==> config.mk <==
export PLATFORM = asap7
export DESIGN_NAME = ins_issue_sequencer
export DESIGN_NICKNAME = d
export VERILOG_FILES = /design/src/rtl/ins_issue_sequencer.sv
export SDC_FILE = /design/constraint.sdc
export NUM_CORES = 1
export LEC_CHECK = 0
export BUFFER_PORTS_ARGS = -buffer_cell BUFx4_ASAP7_75t_R
export CORE_UTILIZATION = 52
export CORNER = TC
export CTS_CLUSTER_SIZE = 20
export DETAILED_ROUTE_END_ITERATION = 8
export HOLD_SLACK_MARGIN = 2.0
export PLACE_DENSITY = 0.78
export SLEW_MARGIN = 30
export SYNTH_ARGS = -nofsm -noshare
export SYNTH_HDL_FRONTEND = slang
export SYNTH_SLANG_ARGS = --single-unit
==> constraint.sdc <==
# times in ps, capacitances in fF
create_clock -name Clkk -period 390 [get_ports Clkk]
set_input_delay 78 -clock Clkk [delete_from_list [all_inputs] [get_ports Clkk]]
set_output_delay 78 -clock Clkk [all_outputs]
set_load 1 [all_outputs]
==> src/rtl/ins_issue_sequencer.sv <==
// ins_issue_sequencer: fetches instructions from ROM and issues them to dependency check.
// Inserts one bubble on a load-use hazard and handles start, hold and HALT.
module ins_issue_sequencer #(
    parameter int         PC_W    = 8,
    parameter logic [4:0] OP_LOAD = 5'b10100,
    parameter logic [4:0] OP_HALT = 5'b11111
) (
    input  logic            Clkk,
    input  logic            Rstn,
    input  logic            start,
    input  logic            hold,
    input  logic [19:0]     Ins,
    output logic [PC_W-1:0] pc,
    output logic            fetch_en,
    output logic [19:0]     Ins_out,
    output logic            issue_valid,
    output logic            stall,
    output logic            halted,
    output logic [7:0]      stall_cnt
);
    typedef enum logic [1:0] {IDLE, RUN, HALTED} state_t;
    state_t state, state_nx;
    // Only op and destination of the instruction in execute matter for hazard detection.
    logic [9:0]      ex, ex_nx;
    logic [19:0]     ins_out_nx;
    logic [PC_W-1:0] pc_nx;
    logic            iv_nx, halted_nx, active, hazard;
    logic [7:0]      cnt_nx;
    assign active   = state == RUN && !hold;
    assign hazard   = ex[9:5] == OP_LOAD && ex[4:0] != 5'd0 &&
                      (ex[4:0] == Ins[9:5] || ex[4:0] == Ins[4:0]);
    assign fetch_en = active;
    assign stall    = active && hazard;
    always_ff @(posedge Clkk or negedge Rstn) begin
        if (!Rstn) begin
            state       <= IDLE;
            pc          <= '0;
            ex          <= '0;
            Ins_out     <= '0;
            issue_valid <= 1'b0;
            halted      <= 1'b0;
            stall_cnt   <= '0;
        end else begin
            state       <= state_nx;
            pc          <= pc_nx;
            ex          <= ex_nx;
            Ins_out     <= ins_out_nx;
            issue_valid <= iv_nx;
            halted      <= halted_nx;
            stall_cnt   <= cnt_nx;
        end
    end
    always_comb begin
        state_nx   = state;
        pc_nx      = pc;
        ex_nx      = ex;
        ins_out_nx = Ins_out;
        iv_nx      = issue_valid;
        halted_nx  = halted;
        cnt_nx     = stall_cnt;
        if (state == IDLE && start) begin
            state_nx = RUN;
            pc_nx    = '0;
        end else if (stall) begin
            ins_out_nx = '0;
            iv_nx      = 1'b0;
            ex_nx      = '0;
            cnt_nx     = &stall_cnt ? stall_cnt : stall_cnt + 8'd1;
        end else if (active && Ins[19:15] == OP_HALT) begin
            ins_out_nx = '0;
            iv_nx      = 1'b0;
            ex_nx      = '0;
            state_nx   = HALTED;
            halted_nx  = 1'b1;
        end else if (active) begin
            ins_out_nx = Ins;
            iv_nx      = 1'b1;
            ex_nx      = Ins[19:10];
            pc_nx      = pc + 1'b1;
        end
    end
endmodule

## After elaboration in Yosys (flattened, before gate mapping)

Index checks and enable logic that the tools add are counted.

| operators by class | value |
|---|---|
| $add $sub $neg | 2 |
| $mul | 0 |
| divide/modulo/power cells | 0 |
| $lt $le $gt $ge | 0 |
| equal/unequal tests | 7 |
| shifts and indexed selects | 0 |
| mux-type cells | 16 |
| bitwise operators | 3 |
| reductions and logical operators | 19 |

Operators with widths:

| kind | number |
|---|---|
| $mux 20 | 3 |
| $mux 8 | 4 |
| $mux 10 | 3 |
| $add 8x1->8 const B | 2 |
| $eq 5x5->1 | 2 |
| $eq 5x5->1 const B | 2 |
| $reduce_and 3->1 | 3 |
| $reduce_and 8->1 | 1 |
| $logic_and 1x1->1 | 6 |
| $mux 2 | 3 |
| $reduce_bool 5->1 | 1 |
| $reduce_and 2->1 | 2 |
| $reduce_bool 2->1 | 2 |
| $mux 1 | 3 |
| $not 1->1 | 3 |
| $reduce_bool 3->1 | 1 |
| $eq 2x1->1 const B | 1 |
| $logic_not 2->1 | 1 |
| $ne 2x1->1 const B | 1 |
| $ne 2x2->1 const B | 1 |
| $logic_not 1->1 | 1 |
| $logic_or 1x1->1 | 1 |

| word-level totals | value |
|---|---|
| bits in registers | 50 |
| latch bits | 0 |
| RAM bits | 0 |
| bits in read-only memories | 0 |
| input port bits | 24 |
| output and inout port bits | 40 |
| logic and storage cells | 54 |
| memories | 0 |

## Depth between registers and ports, before layout

Gate-level depths: netlist of the first run.

| depth | value |
|---|---|
| depth in word-level cells | 6 |
| gate-level depth with buffers | 8 |
| mapped depth without buffers | 6 |

## Worst setup path after synthesis of the first run

No wires, ideal clock.

| path | value |
|---|---|
| path type | input-to-output |
| from | input port Ins[4] |
| to | output port stall |
| data arrival time | 234.4 ps |
| required time | 312.0 ps |
| slack | 77.6 ps |
| cell stages on the path | 6 |
| buffers on the path | 1 |
| cell sequence | XNOR2x2 > OR5x1 > AND2x2 > OR2x6 > BUFx12f > INVx1 |

| between the ends | value |
|---|---|
| longest elaborated chain between the ends | 4 |

Ends and longest elaborated chain:

| item | RTL line | source |
|---|---|---|
| start, declared | 12 | `input logic [19:0] Ins,` |
| $eq 5x5->1 | 31 | `(ex[4:0] == Ins[9:5] \|\| ex[4:0] == Ins[4:0]);` |
| $logic_or 1x1->1 | 31 |  |
| $logic_and 1x1->1 | 30 | `assign hazard = ex[9:5] == OP_LOAD && ex[4:0] != 5'd0 &&` |
| $logic_and 1x1->1 | 33 | `assign stall = active && hazard;` |
| end, declared | 17 | `output logic stall,` |

No other way between the ends.

==> results of run 1 <==
-- power by group --
| group | switching, W | leakage [nW] | internal, W |
|---|---|---|---|
| Clock | 0.0000394 | 0.793 | 0.0000273 |
| Combinational | 0.000109 | 21.6 | 0.000155 |
| Sequential | 0.0000333 | 6.84 | 0.000178 |
| Total | 0.000182 | 29.2 | 0.000360 |
-- worst paths after layout --
kind,from,slack [ps],end
min reg2reg,pc[3],60,pc[3]
max reg2reg,Ins_out[12],69,stall_cnt[3]
min in group Clkk,Ins[1],48,Ins_out[1]
max,Ins_out[12],15,stall
max in group asynchronous,Rstn,324,stall_cnt[1]
min,Rstn,31,pc[4]
-- final cells by class --
cell class,instances,area (sq um)
clock inverters,1,0.07290
inverters,45,1.983
flip-flops and latches,40,15.16
well taps,54,1.575
fillers,319,14.54
clock buffers,7,0.6415
repair buffers,72,7.275
multi-input cells,100,11.33
tie cells,40,1.750
-- metrics by stage --
step	hold WS [ps]	instance area, sq um
after floorplan	56.84	31.16
after global placement	60.88	38.55
final	30.65	39.79
after detailed placement	61.79	38.55
after global routing	30.73	39.79
after CTS	35.89	39.61
-- critical path: stages (launching register included) --
cell         delay [ps]
DFFASRHQNx1          76
XNOR2x2              40
OR5x1                47
AND2x2               23
OR2x6                26
INVx1                 8
BUFx4                23
-- cell usage in the layout (no fill, tap or decap), types with 2 or more instances in the layout --
cell and count:
AND2x2 6, AND3x1 4, AND4x1 2, AND5x1 2
AO21x1 11, AO32x1 22, AOI21x1 5, BUFx2 6
BUFx3 8, BUFx4 63, DFFASRHQNx1 40, INVx1 44
NAND2x1 2, NOR2x1 5, OAI21x1 6, OR3x1 6
OR4x1 6, OR5x1 4, TIEHIx1 40, XNOR2x1 4
XNOR2x2 12
-- flip-flops by register name, indices dropped and copies added, names as in the netlist --
signal	flops
Ins_out	20
halted	1
issue_valid	1
pc	8
stall_cnt	8
state	2
-- cell families (layout without fill, tap and decap cells) --
| kind of cell | after synthesis | count (layout) |
|---|---|---|
| simple gates | 39 | 39 |
| compound gates | 45 | 45 |
| xor+xnor | 16 | 16 |
| buf+inv | 55 | 125 |
| flops | 40 | 40 |
| other cells | 1 | 40 |
-- routing by layer --
metal / part of all wire (%) / vias to the layer above / track usage [%]
M3: 49 / 172 / 16.20
M1: - / 834 / -
M6: 0 / 0 / 0
M4: 13 / 34 / 4.410
M7: 0 / - / 0
M5: 3.8 / 0 / 2.591
M2: 34 / 1168 / 18.12
-- timing repair --
item	CTS	global route
pin swaps	0	4
endpoints found under the hold margin	0	0
endpoints found under the setup margin	1	1
gates cloned	0	0
gates resized for setup	0	0
setup buffers	4	2
==> run metrics, run 1 <==
status complete, no violations; area delta synth->final 35.10%; Final period util 96.08%; crit path max fanout 3; R2R cell count 7; M2 Wirelength 195 microns; RSZ-0062 raised after global routing false; clock tree sinks 40; XOR/XNOR Fraction of Synth Area 8.911%; DIE HEIGHT 9.525 microns; IR drop worst, VDD 2582 uV; largest net degree at the start of global routing 41; dpl hpwl 440.2 microns; # nets final 328; synthesized area per cell 0.1503 sq um; initial DRC count 10; core area 54.33 sq um; worst clock skew 5.853 ps; Leak 29.24 nW; synthesized instance count 196; minimum clock period 374.7 ps; Starting Density 54.21%; first-pass GRT wire length 970 microns; CTS max path bufs 2; Die X 9.525 microns; top cells by count, synth INVx1, DFFASRHQNx1, AO32x1; Tightest Pin Transition 103.6 ps; area leader, netlist DFFASRHQNx1; M4 WL 77 microns; ys async rst share 100.0%; final wirelength 577 microns; final hold violations 0; M3 wire len 282 microns; Die ar. 90.73 sq um; Seq/Total Area, Yosys 51.49%; Worst slew margin 67.63%; Ys Warns 1; remaining global-route overflow 0; nature of the critical path startpoint flop; main combinational cell family by area after synthesis compound AO/OA/AOI/OAI gates; Residual DRC 0; post-synthesis cell type count 25; Design Power 0.0005426 W; vias in the first global route 2,097; Mapped Area 29.45 sq um; Worst EP arrival 297 ps; Via density 6.150; WL/cell 1.607 microns; setup ws final 15.28 ps; CTS clk-pin slew, worst paths 36 ps; root cell of the clock tree BUFx2; pre-CTS setup slack 40.21 ps; post-synthesis adder-cell area fraction 0%; Seq cells post-synth 40; WP data required 312 ps; Pwr Density 13,640 nW/um^2; total track usage 8.397%; DR pass1 iterations 3; Main synth FF type DFFASRHQNx1; fin util 73.24%; # hold bufs at CTS 0; Rows 27; vias 2,208; CTS H-tree lvls 2; IO buf count 63; Ant. Diodes 0; CTS tree done; Final setup viols 0; Compound-Gate Fraction of Synth Area 16.68%; layout cell share with drive strength beyond 1 33.44%; Final Instance Count excl. Fillers 359; Crit Path Category reg -> out; max-cap viol count 0; CTS Buf Count 5; ranking of synthesized cells by area DFFASRHQNx1, AO32x1, INVx1; top-area cell type share of the netlist area 51.49%; critical path capture point type output port; simple-gate share of the synthesized area 12.87%; Worst Hold Class in -> async; DRT antenna net count 0; Fin Setup TNS 0 ps; Final Max Tran Viols 0; most common cell in the netlist INVx1; Fmax achieved 2669 MHz; worst skew pair latency 55 ps; placed insts 345; Ports 64; global placement routability congestion 0.5422
Note: power is estimated with default switching activity, not from simulation.
==> run 2, diff against run 1 <==
--- a/config.mk
+++ b/config.mk
@@ -12,6 +12,7 @@
 export DETAILED_ROUTE_END_ITERATION = 8
 export HOLD_SLACK_MARGIN = 2.0
 export PLACE_DENSITY = 0.78
+export SETUP_SLACK_MARGIN = 20.0
 export SLEW_MARGIN = 30
 export SYNTH_ARGS = -nofsm -noshare
 export SYNTH_HDL_FRONTEND = slang
==> run 2 against run 1 <==
  * Worst setup slack improved by 8.0 ps
  * Clock-buffer cell count did not move
  * Highest routed layer unchanged
  * Register-to-register slack worse by 8 ps
  * Largest cell class unchanged
  * Non-clock buffer count unchanged
  * Flip-flop and latch count is the same
  * Design area is 0.18% higher
==> run metrics, run 2 (same netlist as run 1, synthesis figures left out) <==
worst clock skew 5.993 ps; Starting Density 54.21%; Final Max Tran Viols 0; CTS max path bufs 2; slowest library cell on the worst path DFFASRHQNx1; vias 2,199; CP cell instances XNOR2x2 > OR5x1 > AND2x2 > OR2x6 > INVx3 > BUFx6f; Crit Path Category reg -> out; Top Registers Ins_out (20), pc (8), stall_cnt (8); largest net degree at the start of global routing 41; Worst EP arrival 289 ps; Die X 9.525 microns; core area 54.33 sq um; final wirelength 580 microns; Residual DRC 0; FF-to-FF setup slack 61 ps; Pwr Density 13,670 nW/um^2; total track usage 8.438%; DIE HEIGHT 9.525 microns; M2 Wirelength 203 microns; Ports 64; initial DRC count 18; Ant. Diodes 0; IO buf count 63; global placement routability congestion 0.5422; most frequent cells in the layout BUFx4, INVx1, DFFASRHQNx1, TIEHIx1, AO32x1; Die ar. 90.73 sq um; Worst Path Buf+Inv 2; Switch Pwr 0.0001827 W; crit path max fanout 3; Sequential Power Share 38.7%; minimum clock period 366.8 ps; final hold violations 0; Final setup viols 0; worst skew pair latency 55 ps; dpl hpwl 440.2 microns; # nets final 328; nature of the critical path startpoint flop; Final period util 94.04%; CTS tree done; Leak 29.41 nW; vias in the first global route 2,114; clock tree sinks 40; critical path capture point type output port; CTS clk-pin slew, worst paths 37 ps; critical path's top delay family simple AND/OR/NAND/NOR gates; DRT antenna net count 0; Int Pwr 0.0003622 W; M3 wire len 282 microns; area delta synth->final 35.34%; Rows 27; max reg flops 20; Via density 6.125; Sw Ratio 33.53%; status complete, no violations; M4 WL 71 microns; WP data required 312 ps; Worst slew margin 67.46%; Hold WS 30.21 ps; clock network power share 12.3%; Setup crit start Ins_out[12]; worst stage delay on the critical path 76 ps; root cell of the clock tree BUFx2; Worst Hold Class in -> async; CTS Buf Count 5; WL/cell 1.616 microns; RSZ-0062 raised after global routing true; Fmax achieved 2727 MHz; IR drop worst, VDD 2589 uV; DR pass1 iterations 3; # hold bufs at CTS 0; Fin Setup TNS 0 ps; Largest Register Ins_out; most common cell after layout, fill and taps aside BUFx4; layout cell share with drive strength beyond 1 33.77%; Tightest Pin Transition 104.1 ps; remaining global-route overflow 0; combinational share of power 49.0%; CTS H-tree lvls 2; first-pass GRT wire length 977 microns; max-cap viol count 0; Worst R2R Start Ins_out[12]
==> run 2: cell types whose count changed in the layout (fill, tap and decap cells not counted) <==
cell,change
BUFx6f,+1
INVx1,-1
INVx3,+1
BUFx4,-1
==> run 2: through the flow <==
| stage | cells | utilization [%] | cell area, sq um | total power, W | worst slack (ps) |
|---|---|---|---|---|---|
| floorplan | 235 | - | 31.16 | 0.0003678 | 77.63 |
| global placement | 345 | 70.96 | 38.55 | 0.0004714 | 40.65 |
| detailed placement | 345 | 70.96 | 38.55 | 0.0004732 | 40.21 |
| CTS | 358 | 73.22 | 39.77 | 0.0005462 | 20.38 |
| global route | 359 | 73.38 | 39.86 | 0.0005670 | 14.21 |
| finish | 359 | 73.38 | 39.86 | 0.0005450 | 23.24 |
==> run 2: power by group through the flow <==
stage | logic [W] | registers, W | clock network (W)
after floorplan | 0.000156 | 0.000212 | 0
after global routing | 0.000281 | 0.000215 | 0.0000711
after CTS | 0.000267 | 0.000211 | 0.0000677
after global placement | 0.000255 | 0.000216 | 0
after detailed placement | 0.000256 | 0.000217 | 0
final | 0.000267 | 0.000211 | 0.0000669
==> run 2: what timing repair did <==
item,4_1_cts,5_1_grt
setup endpoints to repair,1,1
pin swaps,7,3
gates resized for setup,4,0
setup buffers,5,1
==> run 2: path summary, 6_finish.rpt <==
path	endpoint	cells after the start
setup / recovery	stall	6
hold / removal	pc[4]	1
setup reg to reg	stall_cnt[3]	7
hold reg to reg	pc[3]	1
max in group asynchronous	Ins_out[11]	1
min in group Clkk	Ins_out[1]	2
==> run 2: per-layer routing <==
metal  track usage [%]  share of wire [%]
M7                   0                  0
M6                   0                  0
M5               2.591                3.8
M4               4.410                 12
M3               16.37                 49
M2               18.12                 35
==> run 2: layout make-up <==
cell class                      count  area, sq um
Clock inverter                      1      0.07290
Timing Repair Buffer               72        7.319
Inverter                           45        2.012
Tie cell                           40        1.750
Sequential cell                    40        15.16
Multi-Input combinational cell    100        11.33
Clock buffer                        7       0.6415
Tap cell                           54        1.575
Fill cell                         320        14.46
==> run 3, diff against run 2 <==
--- a/config.mk
+++ b/config.mk
@@ -6,12 +6,12 @@
 export NUM_CORES = 1
 export LEC_CHECK = 0
 export BUFFER_PORTS_ARGS = -buffer_cell BUFx4_ASAP7_75t_R
-export CORE_UTILIZATION = 52
+export CORE_UTILIZATION = 48
 export CORNER = TC
 export CTS_CLUSTER_SIZE = 20
 export DETAILED_ROUTE_END_ITERATION = 8
 export HOLD_SLACK_MARGIN = 2.0
-export PLACE_DENSITY = 0.78
+export PLACE_DENSITY = 0.76
 export SETUP_SLACK_MARGIN = 20.0
 export SLEW_MARGIN = 30
 export SYNTH_ARGS = -nofsm -noshare
==> constraint.sdc (replaced) <==
# times in ps, capacitances in fF
create_clock -name Clkk -period 315 [get_ports Clkk]
set_input_delay 63 -clock Clkk [delete_from_list [all_inputs] [get_ports Clkk]]
set_output_delay 63 -clock Clkk [all_outputs]
set_load 1 [all_outputs]
==> run 3 against run 2 <==
  * The flow now finishes with violations (setup timing)
  * Clock-buffer cell count unchanged
  * Register-to-register slack worse by 87 ps
  * Flip-flop and latch count unchanged
  * First-iteration DRC count up 110%
  * Wire length up 16%
  * Hold slack worse by 11 ps
  * Design area up 6.1%
  * Critical endpoint unchanged
  * Largest cell class unchanged
  * Highest routed layer unchanged
==> run metrics, run 3 (same netlist as run 1, synthesis figures left out) <==
Tightest Pin Transition 98.89 ps; Starting Density 50.10%; area delta synth->final 43.56%; remaining global-route overflow 0; CTS H-tree lvls 2; Largest Register Ins_out; slowest library cell on the worst path DFFASRHQNx1; WL/cell 1.759 microns; crit path max fanout 4; DR pass1 iterations 4; most common cell after layout, fill and taps aside BUFx4; total track usage 8.535%; most frequent cells in the layout BUFx4, INVx1, DFFASRHQNx1, TIEHIx1, AO32x1; WP data required 252 ps; Fin Setup TNS -185.6 ps; global-route track usage on M3 16.72%; core area 58.79 sq um; M4 WL 68 microns; root cell of the clock tree BUFx2; Final setup viols 12; global placement routability congestion 0.5347; DRT antenna net count 0; clock tree sinks 40; Final Max Tran Viols 0; setup ws final -42.95 ps; IR drop worst, VDD 3848 uV; Ports 64; Worst Path Buf+Inv 2; status complete, but fails checks; GRT M4 Usage 2.955%; vias 2,399; critical path capture point type output port; Die X 9.833 microns; initial DRC count 38; layout cell share with drive strength beyond 1 38.46%; CTS Buf Count 5; # nets final 348; dpl hpwl 481.7 microns; Ant. Diodes 0; worst skew pair latency 54 ps; CP cell instances XNOR2x2 > OR5x1 > AND2x2 > OR2x6 > INVx3 > BUFx6f; Final period util 113.6%; Via density 6.297; max reg flops 20; Worst slew margin 69.10%; fin util 71.92%; failing checks setup timing; Fillers 307; Worst EP arrival 295 ps; largest net degree at the start of global routing 41; busiest grt layer M2; M2 Wirelength 240 microns; IO buf count 63; Pwr Density 16,930 nW/um^2; nature of the critical path startpoint flop; worst stage delay on the critical path 81 ps; M2 global-route usage 18.83%; CTS clk-pin slew, worst paths 38 ps; final hold violations 0; final wirelength 670 microns; Hold WS 19.13 ps; Crit Path Category reg -> out; CTS tree done; M3 wire len 330 microns; RSZ-0062 raised after global routing true; Design Power 0.0007158 W; minimum clock period 357.9 ps; first-pass GRT wire length 1.064 mm; CTS max path bufs 2; Die ar. 96.69 sq um; Rows 28; worst clock skew 6.015 ps; Worst Hold Class in -> async; Fmax achieved 2794 MHz; Top Registers Ins_out (20), pc (8), stall_cnt (8); Leak 34.04 nW; max-cap viol count 0; Residual DRC 0; vias in the first global route 2,219; DIE HEIGHT 9.833 microns; # hold bufs at CTS 0; critical path's top delay family simple AND/OR/NAND/NOR gates
## run 3: cell type report
cell class | instances | area, sq um | share of cell area (%)
Multi-Input combinational cell | 100 | 11.40 | 26.97
Tie cell | 40 | 1.750 | 4.138
Sequential cell | 40 | 15.16 | 35.86
Clock buffer | 7 | 0.6415 | 1.517
Clock inverter | 1 | 0.07290 | 0.1724
Inverter | 45 | 2.041 | 4.828
Tap cell | 56 | 1.633 | 3.862
Timing Repair Buffer | 92 | 9.579 | 22.66
## run 3: power by group
group / switching [W] / internal [W]
clock: 0.0000492 / 0.0000338
combinational: 0.000150 / 0.000221
sequential: 0.0000414 / 0.000220
total: 0.000241 / 0.000475
## run 3: per-layer routing
layer	part of all wire [%]	up-vias
M1	-	876
M2	36	1300
M3	49	186
M4	10	37
M5	4.6	0
M6	0	0
M7	0	-
## run 3: worst register-to-register path, delay by kind of cell (launching register included)
family / cells / stage delay [ps]
xor gates and xnor gates: 2 / 72
buffers and inverters: 2 / 37
DFF: 1 / 81
and+or+nand+nor: 4 / 134
## run 3: repair_timing
item	4_1_cts	5_1_grt
gates resized for setup	17	5
pin swaps	34	23
setup buffers	7	8
cloned	1	0
setup endpoints to repair	36	42
## run 3: metrics by stage
step | instance area, sq um | setup slack (ps) | std cells
after floorplan | 31.16 | 20.73 | 235
after global placement | 39.54 | 0.9275 | 357
after detailed placement | 39.54 | -0.7447 | 357
after CTS | 41.44 | -44.47 | 373
after global routing | 42.28 | -48.39 | 381
final | 42.28 | -42.95 | 381
## run 3: path summary, 6_finish.rpt
kind                                    from            to  slack [ps]  cells after the start
worst max-delay path             Ins_out[12]         stall         -43                      6
worst min-delay path                    Rstn  stall_cnt[5]          19                      1
worst max register to register   Ins_out[12]  stall_cnt[6]         -25                      8
worst min register to register  stall_cnt[7]  stall_cnt[7]          58                      1
max in group asynchronous               Rstn         pc[4]         264                      1
min in group Clkk                    Ins[11]   Ins_out[11]          34                      2
